--- src/rtl/reg_dbg_pkg.sv ---
// Shared definitions for the UART register-debug command controller:
// FSM state codes, command/response bytes and a counter sizing helper.
package reg_dbg_pkg;

   typedef logic [2:0] state_t;

   localparam state_t ST_IDLE     = 3'd0;
   localparam state_t ST_GET_ADDR = 3'd1;
   localparam state_t ST_GET_DATA = 3'd2;
   localparam state_t ST_EXEC     = 3'd3;
   localparam state_t ST_RESP     = 3'd4;

   localparam logic [7:0] CMD_WRITE = 8'h57;  // 'W'
   localparam logic [7:0] CMD_READ  = 8'h52;  // 'R'
   localparam logic [7:0] RSP_ACK   = 8'h4B;  // 'K'
   localparam logic [7:0] RSP_ERR   = 8'h3F;  // '?'

   // Bits needed to hold 0 .. n-1, never less than one.
   function automatic int unsigned cnt_width(input int unsigned n);
      return (n > 1) ? $clog2(n) : 1;
   endfunction

endpackage

--- src/rtl/reg_cmd_ctrl.sv ---
// Byte-stream command parser that turns UART 'W'/'R' commands into register
// file accesses and returns a one-byte response per completed command.
module reg_cmd_ctrl
   import reg_dbg_pkg::*;
#(
   parameter int DATA_WIDTH     = 8,
   parameter int REG_ADDR_BITS  = 8,
   parameter int TIMEOUT_CYCLES = 1000000
) (
   input  logic                     clk,
   input  logic                     rst,
   input  logic [DATA_WIDTH-1:0]    rx_data,
   input  logic                     rx_valid,
   output logic [DATA_WIDTH-1:0]    tx_data,
   output logic                     tx_valid,
   input  logic                     tx_ready,
   output logic [REG_ADDR_BITS-1:0] addr_read,
   output logic [REG_ADDR_BITS-1:0] addr_write,
   output logic [DATA_WIDTH-1:0]    write_data,
   output logic                     write_enable,
   input  logic [DATA_WIDTH-1:0]    read_data,
   output logic                     err_overrun
);

   localparam int CNT_W = cnt_width(TIMEOUT_CYCLES);
   localparam logic [CNT_W-1:0] CNT_LAST = CNT_W'(TIMEOUT_CYCLES - 1);

   localparam logic [DATA_WIDTH-1:0] OP_WRITE = DATA_WIDTH'(CMD_WRITE);
   localparam logic [DATA_WIDTH-1:0] OP_READ  = DATA_WIDTH'(CMD_READ);
   localparam logic [DATA_WIDTH-1:0] BYTE_ACK = DATA_WIDTH'(RSP_ACK);
   localparam logic [DATA_WIDTH-1:0] BYTE_ERR = DATA_WIDTH'(RSP_ERR);

   state_t                   state;
   logic [DATA_WIDTH-1:0]    opcode_q;
   logic [REG_ADDR_BITS-1:0] addr_q;
   logic [DATA_WIDTH-1:0]    data_q;
   logic [CNT_W-1:0]         tmo_cnt;

   logic op_write;
   logic busy;

   assign op_write = (opcode_q == OP_WRITE);
   assign busy     = (state == ST_EXEC) || (state == ST_RESP);

   // Register file address/data come straight from the latches.
   assign addr_read  = addr_q;
   assign addr_write = addr_q;
   assign write_data = data_q;

   // NOTE: non-blocking assignments so every register samples pre-edge values.
   always_ff @(posedge clk) begin
      if (rst) begin
         state        <= ST_IDLE;
         opcode_q     <= '0;
         addr_q       <= '0;
         data_q       <= '0;
         tmo_cnt      <= '0;
         tx_data      <= '0;
         tx_valid     <= 1'b0;
         write_enable <= 1'b0;
         err_overrun  <= 1'b0;
      end else begin
         write_enable <= 1'b0;

         if (rx_valid && busy) begin
            err_overrun <= 1'b1;
         end

         case (state)
            ST_IDLE: begin
               tmo_cnt <= '0;
               if (rx_valid) begin
                  if (rx_data == OP_WRITE || rx_data == OP_READ) begin
                     opcode_q <= rx_data;
                     state    <= ST_GET_ADDR;
                  end else begin
                     tx_data  <= BYTE_ERR;
                     tx_valid <= 1'b1;
                     state    <= ST_RESP;
                  end
               end
            end

            ST_GET_ADDR: begin
               if (rx_valid) begin
                  addr_q  <= REG_ADDR_BITS'(rx_data);
                  tmo_cnt <= '0;
                  state   <= op_write ? ST_GET_DATA : ST_EXEC;
               end else if (tmo_cnt == CNT_LAST) begin
                  tmo_cnt <= '0;
                  state   <= ST_IDLE;
               end else begin
                  tmo_cnt <= tmo_cnt + 1'b1;
               end
            end

            ST_GET_DATA: begin
               // Raising write_enable here makes it coincide exactly with EXEC.
               if (rx_valid) begin
                  data_q       <= rx_data;
                  tmo_cnt      <= '0;
                  write_enable <= 1'b1;
                  state        <= ST_EXEC;
               end else if (tmo_cnt == CNT_LAST) begin
                  tmo_cnt <= '0;
                  state   <= ST_IDLE;
               end else begin
                  tmo_cnt <= tmo_cnt + 1'b1;
               end
            end

            ST_EXEC: begin
               tx_data  <= op_write ? BYTE_ACK : read_data;
               tx_valid <= 1'b1;
               state    <= ST_RESP;
            end

            ST_RESP: begin
               if (tx_ready) begin
                  tx_valid <= 1'b0;
                  state    <= ST_IDLE;
               end
            end

            default: state <= ST_IDLE;
         endcase
      end
   end

endmodule

--- config.mk ---
export PLATFORM = asap7
export DESIGN_NAME = reg_cmd_ctrl
export DESIGN_NICKNAME = d
export VERILOG_FILES = /design/src/rtl/reg_dbg_pkg.sv /design/src/rtl/reg_cmd_ctrl.sv
export SDC_FILE = /design/constraint.sdc
export NUM_CORES = 1
export LEC_CHECK = 0
export BUFFER_PORTS_ARGS = -buffer_cell BUFx2_ASAP7_75t_R
export CAP_MARGIN = 0
export CELL_PAD_IN_SITES_DETAIL_PLACEMENT = 0
export CELL_PAD_IN_SITES_GLOBAL_PLACEMENT = 2
export CORE_MARGIN = 1.2
export CORE_UTILIZATION = 24
export CORNER = BC
export CTS_BUF_LIST = BUFx2_ASAP7_75t_R
export CTS_CLUSTER_DIAMETER = 50
export DETAILED_ROUTE_END_ITERATION = 6
export GPL_TIMING_DRIVEN = 0
export PLACE_DENSITY_LB_ADDON = 0.1
export SETUP_SLACK_MARGIN = 20.0
export SLEW_MARGIN = 20
export SYNTH_ARGS = -nofsm -noshare
export SYNTH_HDL_FRONTEND = slang
export SYNTH_SLANG_ARGS = --single-unit
--- constraint.sdc ---
# times in ps, capacitances in fF
create_clock -name clk -period 660 [get_ports clk]
set_clock_uncertainty 20 [all_clocks]
set_input_delay 33 -clock clk [delete_from_list [all_inputs] [get_ports clk]]
set_output_delay 33 -clock clk [all_outputs]
set_load 5 [all_outputs]
==> Flow_metrics.wiki, run 1 <==
{| class="wikitable"
! Metric !! Value
|-
| Layout overhead on the synthesized area || 25.9%
|-
| Worst ir drop on vdd || 0.884 mV
|-
| Synth cell types || 29
|-
| Classification of the worst setup path || reg -> reg
|-
| Via count of the first global-routing pass || 2838
|-
| Root buffer cell || BUFx2
|-
| Power density over the cells || 5460 nW/µm²
|-
| Cell area after synthesis || 40.3 µm²
|-
| Crit path cell chain || OAI21x1 -> OR5x1 -> BUFx6f -> OR4x1 -> NAND2x1 -> AND3x2
|-
| Number of buffers and inverters on the critical path || 1
|-
| Number of diodes || 0
|-
| Largest fanout of any net on the critical path || 10
|-
| Shortest period the worst path allows || 249 ps
|-
| Die Area || 236 µm²
|-
| Post-layout total power || 0.000277 W
|-
| Wire length reported by the detailed router || 946 µm
|-
| Worst Setup Start Kind || register
|-
| Detailed-router iteration count before antenna repair || 3
|-
| Floorplan core area || 164 µm²
|-
| Share of total power consumed by net switching || 31.4%
|-
| Post-detailed-placement half-perimeter wirelength || 689 µm
|-
| Final number of max-transition violations || 0
|-
| Max-Cap Viols || 0
|-
| Via count || 3017
|-
| Category of the worst setup path capture point || register
|-
| GR Overflow Total || 0
|-
| Proportion of layout cells with a drive suffix above 1 || 43.9%
|-
| CTS tree || done
|-
| Relative slew margins || 80.9%
|-
| Maximum buffer depth of the clock tree || 2
|-
| Number of DRC markers after the initial detailed-route iteration || 28
|-
| Remaining number of nets flagged by the antenna check after routing || 0
|-
| Port buffer count || 52
|-
| Clock insertion delay at the later pin of the skew report || 46 ps
|-
| Post-route DRC || 0
|-
| Ratio of final minimum period to clock period || 37.8%
|-
| CTS clock-pin slew for the worst setup and hold paths || 22 ps
|-
| Outcome || complete, no violations
|-
| Least-Margin Pin Slew || 61.0 ps
|-
| Max incr delay on CP || 55 ps
|-
| Endpoint required time on the critical path || 678 ps
|-
| Count of fill cells added during filler insertion || 801
|-
| DR vias/cell || 5.88
|-
| Internal power consumption || 0.000190 W
|-
| RSZ-0062 raised after global routing || no
|-
| Highest clock rate || 4010 MHz
|-
| Core Util, Final || 31.0%
|-
| Wirelength per Cell || 1.84 µm
|-
| Total global-route track usage || 5.11%
|-
| Setup TNS || 0 ps
|-
| TritonCTS sink count || 58
|-
| Seq/Total Area, Yosys || 42.0%
|-
| Gp weighted congestion || 0.521
|-
| Final worst hold slack || 5.32 ps
|-
| Post-synthesis cell count || 313
|-
| H-tree lvl count || 3
|-
| Fraction of power consumed by sequential logic || 51.1%
|-
| Fraction of power consumed by the clock network || 26.8%
|-
| Die W || 15.4 µm
|-
| Worst path slowest cell || DFFHQNx1
|-
| Leak pwr || 30.5 nW
|-
| Yosys reg bits || 58
|-
| Post-Syn Area per Cell || 0.129 µm²
|-
| Global-route wire length before repair || 1460 µm
|-
| Top delay family on crit path || simple AND/OR/NAND/NOR gates
|-
| Total I/O pin count || 55
|-
| Starting Density || 24.6%
|-
| Number of setup buffers added after CTS || 0
|-
| Post-layout net count || 435
|-
| Data arrival, critical path || 268 ps
|-
| Die span in y || 15.4 µm
|-
| Fraction of power consumed by combinational cells || 22.1%
|-
| Site row count || 47
|-
| Syn Nets || 333
|-
| Count of endpoints failing setup in the final report || 0
|-
| Type of the most critical hold path || in -> reg
|-
| Maximum number of pins on one net before global-route repair || 11
|-
| Number of warnings reported in the yosys synthesis log || 1
|-
| Psw || 0.0000869 W
|-
| Cts bufs inserted || 9
|-
| Number of hold violations in the final report || 0
|}
-- placed cells by master, fill, tap and decap left out, types with 5 or more instances in the layout --
master,count
AND2x2,12
AND3x1,15
AND4x1,6
AO21x1,24
AOI21x1,11
BUFx2,121
DFFHQNx1,58
INVx1,52
NAND2x1,16
NOR2x1,11
OA211x2,22
OA21x2,5
OAI21x1,8
OR2x2,6
OR3x1,10
OR4x1,7
OR5x1,6
-- cells in the mapped netlist --
| cell type | count | area share, % |
|---|---|---|
| XNOR2x2 | 3 | 1.2 |
| INVx1 | 52 | 5.7 |
| AND5x1 | 2 | 0.58 |
| AO31x2 | 3 | 1.7 |
| AND2x4 | 1 | 0.36 |
| AOI221x1 | 3 | 1.5 |
| OR5x1 | 6 | 1.7 |
| BUFx6f | 3 | 1.1 |
| XOR2x2 | 3 | 1.2 |
| OAI21x1 | 8 | 2.3 |
| AOI211x1 | 3 | 1.3 |
| AOI21x1 | 11 | 3.2 |
| OR4x1 | 7 | 1.8 |
| AO22x1 | 1 | 0.33 |
| AND2x2 | 12 | 2.6 |
| OR2x2 | 6 | 1.3 |
| BUFx2 | 19 | 3.4 |
| OA211x2 | 22 | 6.4 |
| AO21x1 | 24 | 5.2 |
| AO32x1 | 1 | 0.29 |
| AND3x1 | 15 | 3.3 |
| OA21x2 | 5 | 1.3 |
| OR3x1 | 10 | 2.2 |
| XNOR2x1 | 1 | 0.43 |
| NOR2x1 | 11 | 2.4 |
| AND3x2 | 1 | 0.25 |
| DFFHQNx1 | 58 | 42 |
| AND4x1 | 6 | 1.5 |
| NAND2x1 | 16 | 3.5 |
-- layer usage --
layer	share of wire (%)	vias up	wire, µm	global-route usage, %
M4	6.7	33	63	2.38
M2	44	1626	418	11.3
M6	0	0	0	0
M5	3.4	0	32	1.84
M7	0	-	0	0
M3	46	94	431	9.45
M1	-	1264	-	-
-- worst min-delay path, stage by stage --
cell    delay (ps)
BUFx2           18
AO22x1          19
AND3x1          12
-- sequential cells by signal, indices dropped and copies added, names as in the netlist --
signal / count
tx_data: 8
tx_valid: 1
state: 3
err_overrun: 1
addr_read: 8
opcode_q: 8
write_data: 8
write_enable: 1
tmo_cnt: 20
-- timing repair --
action                                 4_1_cts  5_1_grt
gates resized for setup                      0        0
endpoints found under the hold margin       30        4
hold buffers                                36        3
-- layout make-up --
| cell class | instances | area (µm²) | share of cell area [%] |
|---|---|---|---|
| repair buffers | 91 | 6.63 | 13.1 |
| flip-flops and latches | 58 | 16.9 | 33.4 |
| inverters | 52 | 2.27 | 4.49 |
| plain buffers | 22 | 1.82 | 3.60 |
| clock buffers | 11 | 0.802 | 1.58 |
| clock inverters | 4 | 0.262 | 0.518 |
| multi-input cells | 181 | 19.2 | 38.0 |
| well taps | 94 | 2.74 | 5.41 |
-- cell families (layout without fill, tap and decap cells) --
family,Yosys count,after routing,share of synthesized area (%)
buf+inv,74,180,10.2
xor+xnor,7,7,2.83
flops,58,58,42.0
simple gates,93,93,21.4
compound gates,81,81,23.5
-- power groups by stage --
stage	logic, W	clock network, W	registers [W]
floorplan	0.0000430	0	0.000147
global placement	0.0000564	0	0.000147
detailed placement	0.0000562	0	0.000147
CTS	0.0000615	0.0000773	0.000142
global route	0.0000644	0.0000817	0.000142
finish	0.0000612	0.0000743	0.000142
-- worst paths after layout --
kind / from / cells past startpoint / slack, ps / to
worst min register to register: opcode_q[0] / 1 / 15 / opcode_q[0]
worst max register to register: state[2] / 6 / 411 / tmo_cnt[18]
worst min-delay path: rx_valid / 3 / 5 / state[1]
worst max-delay path: state[2] / 6 / 411 / tmo_cnt[18]
-- per-stage QoR --
stage,setup WS (ps),instance area [µm²],std cells
6_report,411,50.7,513
5_1_grt,403,50.7,513
4_1_cts,410,50.5,510
3_5_place_dp,410,46.8,459
3_3_place_gp,407,46.8,459
2_1_floorplan,424,40.3,313
No activity file was read; power rests on OpenSTA's default activity.
==> inputs of run 2 (changes only) <==
- ABC_AREA: default -> 1
- clock period: 660 -> 230 ps (I/O delays scaled with it)
==> run 2 against run 1 <==
  * Highest routed layer unchanged
  * Fmax is 21% higher
  * Synthesized cell count is 23% higher
  * Utilization is 2.0 points higher
  * Register-to-register slack worse by 390 ps
  * Setup slack worse by 390 ps
  * Cell count is 27% higher
  * Critical path type unchanged
  * Critical path depth is 3 higher
  * Power grew to 3.7 times the previous value
  * First-iteration DRC count is 120% higher
==> Flow_metrics.wiki, run 2 <==
{| class="wikitable"
! Metric !! Value
|-
| Outcome || complete, no violations
|-
| Via count of the first global-routing pass || 3512
|-
| Post-Syn Area per Cell || 0.123 µm²
|-
| Storage cell area || 17.0 µm²
|-
| Data arrival, critical path || 224 ps
|-
| Site row count || 51
|-
| Least-Margin Pin Slew || 46.4 ps
|-
| Port buffer count || 52
|-
| Top delay family on crit path || simple AND/OR/NAND/NOR gates
|-
| RSZ-0062 raised after global routing || yes
|-
| Top post-synthesis cells by area || DFFHQNx1, NAND2x1, AOI21x1, INVx1, NOR2x1
|-
| Classification of the worst setup path || reg -> reg
|-
| Number of hold violations in the final report || 0
|-
| Endpoint required time on the critical path || 249 ps
|-
| Number of DRC markers after the initial detailed-route iteration || 62
|-
| H-tree lvl count || 3
|-
| Leak pwr || 39.9 nW
|-
| Syn Nets || 404
|-
| Die Area || 271 µm²
|-
| Seq/Total Area, Yosys || 35.7%
|-
| Most frequent cell after synthesis || INVx1
|-
| Worst ir drop on vdd || 3.51 mV
|-
| Clock insertion delay at the later pin of the skew report || 47 ps
|-
| Max FFs per register || 20
|-
| Crit path cell chain || INVx3 -> NAND2x2 -> NOR2x2 -> NAND2x1 -> NOR2x1 -> AOI21x1 -> OAI21x1 -> BUFx12 -> NOR2x2
|-
| Startpoint of the lowest-slack register-to-register path || tmo_cnt[17]
|-
| Total I/O pin count || 55
|-
| Synth cell types || 32
|-
| Remaining number of nets flagged by the antenna check after routing || 0
|-
| Wirelength per Cell || 1.61 µm
|-
| Topmost layer with routed signal wires || M5
|-
| Floorplan core area || 193 µm²
|-
| Die W || 16.4 µm
|-
| Post-detailed-placement half-perimeter wirelength || 768 µm
|-
| Total length of routed M4 wires || 59 µm
|-
| GR Overflow Total || 0
|-
| Beginning of the critical path || tmo_cnt[17]
|-
| Count of fill cells added during filler insertion || 984
|-
| Max incr delay on CP || 47 ps
|-
| Post-layout net count || 568
|-
| Gp weighted congestion || 0.510
|-
| Total global-route track usage || 5.01%
|-
| Count of endpoints failing setup in the final report || 0
|-
| Category of the worst setup path capture point || register
|-
| Type of the most critical hold path || in -> reg
|-
| Yosys reg bits || 58
|-
| Wire length reported by the detailed router || 1050 µm
|-
| Number of buffers and inverters on the critical path || 2
|-
| Cell types with the highest counts after synthesis || INVx1, DFFHQNx1, NAND2x1, NOR2x1, AOI21x1
|-
| Proportion of layout cells with a drive suffix above 1 || 48.7%
|-
| Shortest period the worst path allows || 206 ps
|-
| Root buffer cell || BUFx2
|-
| Cts bufs inserted || 9
|-
| Register with the most flip-flops || tmo_cnt
|-
| Detailed-router iteration count before antenna repair || 2
|-
| Crit path top cell by count || NOR2x2
|-
| Layout overhead on the synthesized area || 34.0%
|-
| Cell area after synthesis || 47.4 µm²
|-
| DR vias/cell || 5.36
|-
| CTS tree || done
|-
| Maximum buffer depth of the clock tree || 2
|-
| Post-route M2 wirelength || 425 µm
|-
| Post-route DRC || 0
|-
| Most frequent standard cell in the layout excluding fill and tap cells || BUFx2
|-
| Largest fanout of any net on the critical path || 5
|-
| Main synth FF type || DFFHQNx1
|-
| Maximum number of pins on one net before global-route repair || 11
|-
| Share of synthesized flip-flops with an asynchronous set or reset || 0%
|-
| Worst Setup Start Kind || register
|-
| Hold path startpoint || rx_data[4]
|-
| Post-layout total power || 0.00101 W
|-
| Die span in y || 16.4 µm
|-
| Number of warnings reported in the yosys synthesis log || 1
|-
| Fraction of synthesized cell area taken by the top area cell type || 35.7%
|-
| Via count || 3504
|-
| Highest clock rate || 4860 MHz
|-
| TritonCTS sink count || 58
|-
| Final number of max-transition violations || 0
|-
| Max-Cap Viols || 0
|-
| Post-synthesis cell count || 384
|-
| Setup TNS || 0 ps
|-
| Length of routed M3 wiring || 534 µm
|-
| Number of diodes || 0
|-
| Relative slew margins || 85.5%
|-
| CTS clock-pin slew for the worst setup and hold paths || 25 ps
|-
| Worst path slowest cell || DFFHQNx1
|-
| Combined area of the multi-input logic cells || 25.6 µm²
|-
| Final worst hold slack || 4.98 ps
|-
| Leading cell types in the layout, fill and taps excluded || BUFx2, INVx1, DFFHQNx1, NAND2x1, BUFx3
|-
| Largest area contributor in the netlist || DFFHQNx1
|-
| Ratio of final minimum period to clock period || 89.4%
|-
| Starting Density || 24.6%
|-
| Global-route wire length before repair || 1680 µm
|-
| Power density over the cells || 16000 nW/µm²
|}
[run 2: cell count changes after synthesis, sizes merged, moves of 5 or more]
cell | before | now
OA211 | 22 | 16
OAI21 | 8 | 16
NAND3 | 0 | 6
AOI21 | 11 | 26
INV | 52 | 71
OR5 | 6 | 1
OR3 | 10 | 2
AND3 | 16 | 11
AO21 | 24 | 12
NOR2 | 11 | 45
NOR3 | 0 | 8
NAND2 | 16 | 57
[run 2: report_power, final]
| group | internal, W | leakage [nW] | total, W | switching [W] |
|---|---|---|---|---|
| Combinational | 0.000158 | 29.5 | 0.000359 | 0.000201 |
| Clock | 0.0000634 | 0.652 | 0.000217 | 0.000153 |
| Sequential | 0.000421 | 9.69 | 0.000438 | 0.0000175 |
[run 2: stage by stage]
stage / instance area [µm²] / utilization, % / worst slack, ps / cells
6_report: 63.5 / 33.0 / 24.4 / 654
3_5_place_dp: 54.1 / 28.1 / -0.944 / 538
3_3_place_gp: 54.1 / 28.1 / -1.58 / 538
4_1_cts: 61.7 / 32.0 / 19.5 / 636
2_1_floorplan: 47.4 / - / 19.6 / 384
5_1_grt: 63.5 / 33.0 / 16.4 / 654
[run 2: final cells by class]
cell class	instances	share of cell area, %
multi-input combinational	234	40.4
sequential	58	26.7
timing repair buffer	153	18.3
inverter	71	5.21
tap	102	4.69
buffer	21	3.06
clock buffer	9	1.03
clock inverter	6	0.643
[run 2: cell families (layout without fill, tap and decap cells)]
logic type	count (synthesis)	count (layout)	synth area share, %
XOR/XNOR	5	5	1.69
flip-flops	58	58	35.7
AO/OA/AOI/OAI	77	77	18.1
AND/OR/NAND/NOR	152	152	33.6
buffers and inverters	92	260	10.9
[run 2: routing by layer]
layer | vias to the layer above | GRT usage, %
M4 | 39 | 2.10
M3 | 88 | 10.5
M7 | - | 0
M6 | 0 | 0
M5 | 0 | 1.46
M1 | 1526 | -
M2 | 1851 | 10.2
[run 2: repair_timing]
item | in CTS | in global routing
pin swaps | 5 | 7
setup buffers | 11 | 16
cloned | 0 | 1
hold endpoints to repair | 40 | 1
hold buffers | 72 | 1
resized for setup | 5 | 13
endpoints found under the setup margin | 33 | 28
[run 2: worst min-delay path, delay by kind of cell]
kind	cells	cell delay (ps)
buffers and inverters	4	53
AO/OA/AOI/OAI	1	21
[run 2: path summary, 6_finish.rpt]
kind                  endpoint  slack (ps)  cells after the start
setup reg to reg    tmo_cnt[5]          24                      9
hold reg to reg     tx_data[3]          17                      1
setup / recovery    tmo_cnt[5]          24                      9
hold / removal    addr_read[4]           5                      5
==> inputs of run 3 (changes only) <==
- CORE_UTILIZATION: 24 -> 30
- RECOVER_POWER: default -> 100
==> run 3 against run 2 <==
  * Critical path depth decreased by 3
  * Setup slack got worse by 9.6 ps
  * Cell count decreased by 2.9%
  * Non-clock buffer count decreased by 8
  * Wire length decreased by 6.9%
  * Sequential share of layout area increased by 0.77 points
  * First-iteration DRC count decreased by 24%
  * Combinational power decreased by 8.1%
  * Die area decreased by 17%
  * Largest power group unchanged
  * Fmax decreased by 4.4%
  * Highest routed layer unchanged
==> Flow_metrics.wiki, run 3 (synthesis results as in run 2) <==
{| class="wikitable"
! Metric !! Value
|-
| Outcome || complete, no violations
|-
| Gp weighted congestion || 0.511
|-
| Post-detailed-placement half-perimeter wirelength || 705 µm
|-
| Cts bufs inserted || 9
|-
| GR Overflow Total || 0
|-
| Highest clock rate || 4650 MHz
|-
| Register with the most flip-flops || tmo_cnt
|-
| Root buffer cell || BUFx2
|-
| Number of diodes || 0
|-
| Worst setup slack after placement || 1.48 ps
|-
| Final cell count without fillers || 635
|-
| Post-layout total power || 0.000986 W
|-
| CTS tree || done
|-
| Worst Setup Slack, final || 14.8 ps
|-
| Placed Cells || 526
|-
| Endpoint required time on the critical path || 250 ps
|-
| Number of DRC markers after the initial detailed-route iteration || 47
|-
| Worst hold path depth || 5
|-
| Max FFs per register || 20
|-
| Total length of routed M4 wires || 42 µm
|-
| Post-route M2 wirelength || 406 µm
|-
| Via count || 3464
|-
| DR vias/cell || 5.46
|-
| Ratio of final minimum period to clock period || 93.6%
|-
| Power density over the cells || 16000 nW/µm²
|-
| Global-route wire length before repair || 1600 µm
|-
| Starting Density || 31.3%
|-
| Post-layout net count || 560
|-
| Shortest period the worst path allows || 215 ps
|-
| Wirelength per Cell || 1.54 µm
|-
| Clock insertion delay at the later pin of the skew report || 47 ps
|-
| Category of the worst setup path capture point || register
|-
| Maximum buffer depth of the clock tree || 2
|-
| TritonCTS sink count || 58
|-
| Floorplan core area || 152 µm²
|-
| Number of hold violations in the final report || 0
|-
| Layout overhead on the synthesized area || 30.0%
|-
| Max-Cap Viols || 0
|-
| Port buffer count || 52
|-
| Setup TNS || 0 ps
|-
| Maximum number of pins on one net before global-route repair || 11
|-
| Classification of the worst setup path || reg -> reg
|-
| Final number of max-transition violations || 0
|-
| H-tree lvl count || 3
|-
| Storage cell area || 16.9 µm²
|-
| Detailed-router iteration count before antenna repair || 2
|-
| Core Util, Final || 40.6%
|-
| Relative slew margins || 79.4%
|-
| Most frequent standard cell in the layout excluding fill and tap cells || BUFx2
|-
| CTS clock-pin slew for the worst setup and hold paths || 23 ps
|-
| Worst ir drop on vdd || 3.15 mV
|-
| Total I/O pin count || 55
|-
| Via count of the first global-routing pass || 3492
|-
| Data arrival, critical path || 235 ps
|-
| Type of the most critical hold path || in -> reg
|-
| Count of fill cells added during filler insertion || 870
|-
| Leading cell types in the layout, fill and taps excluded || BUFx2, INVx1, DFFHQNx1, NAND2x1, NOR2x1
|-
| Least-Margin Pin Slew || 66.0 ps
|-
| Die span in y || 15.0 µm
|-
| Total global-route track usage || 5.62%
|-
| Post-route DRC || 0
|-
| Combined area of the multi-input logic cells || 24.8 µm²
|-
| Remaining number of nets flagged by the antenna check after routing || 0
|-
| Length of routed M3 wiring || 488 µm
|-
| R2R depth || 6
|-
| Worst Setup Start Kind || register
|-
| Die W || 15.0 µm
|-
| Proportion of layout cells with a drive suffix above 1 || 45.1%
|-
| Largest fanout of any net on the critical path || 10
|-
| Wire length reported by the detailed router || 981 µm
|-
| Leak pwr || 38.2 nW
|-
| Die Area || 224 µm²
|-
| RSZ-0062 raised after global routing || yes
|-
| Count of endpoints failing setup in the final report || 0
|-
| Site row count || 45
|}
-- run 3: cell count changes in the layout (fill, tap and decap cells not counted), sizes merged --
cell | before | now
BUF | 183 | 175
INV | 77 | 78
-- run 3: layout make-up --
type / instances / share of cell area [%]
repair buffers: 145 / 17.6
flip-flops and latches: 58 / 27.5
multi-input cells: 234 / 40.3
well taps: 90 / 4.26
plain buffers: 21 / 3.15
clock buffers: 9 / 1.07
inverters: 71 / 5.30
clock inverters: 7 / 0.734
-- run 3: critical path: stages, from the launching register on --
cell and delay [ps]:
DFFHQNx2 50, BUFx3 18, AND3x1 19, NAND2x1 35, BUFx3 30, OA211x2 22, BUFx2 13
-- run 3: timing repair --
action / 4_1_cts / 5_1_grt
setup endpoints to repair: 28 / 26
resized for setup: 5 / 8
hold buffers: 75 / 0
pin swaps: 5 / 2
setup buffers: 11 / 7
hold endpoints to repair: 40 / 0
-- run 3: worst paths after layout --
check / startpoint / to / slack [ps]
max reg2reg: state[0] / write_data[6] / 15
min: rx_data[1] / addr_read[1] / 4
max: state[0] / write_data[6] / 15
min reg2reg: tx_data[3] / tx_data[3] / 16
-- run 3: per-stage QoR --
step / hold WS [ps] / instance area [µm²]
6_report: 3.97 / 61.6
5_1_grt: 0.0511 / 61.6
4_1_cts: 1.34 / 61.6
3_5_place_dp: 10.3 / 53.8
3_3_place_gp: 9.79 / 53.8
2_1_floorplan: -3.69 / 47.4
-- run 3: routing by layer --
layer	GRT usage [%]	vias up	share of wire [%]
M7	0	-	0
M5	2.10	0	4.5
M2	11.6	1819	41
M3	11.3	90	50
M6	0	0	0
M1	-	1510	-
M4	2.35	45	4.3
-- run 3: where the power goes --
group          leakage [nW]  switching (W)  internal, W
clock                 0.669       0.000154    0.0000639
combinational          27.9       0.000190     0.000140
sequential             9.59      0.0000179     0.000421
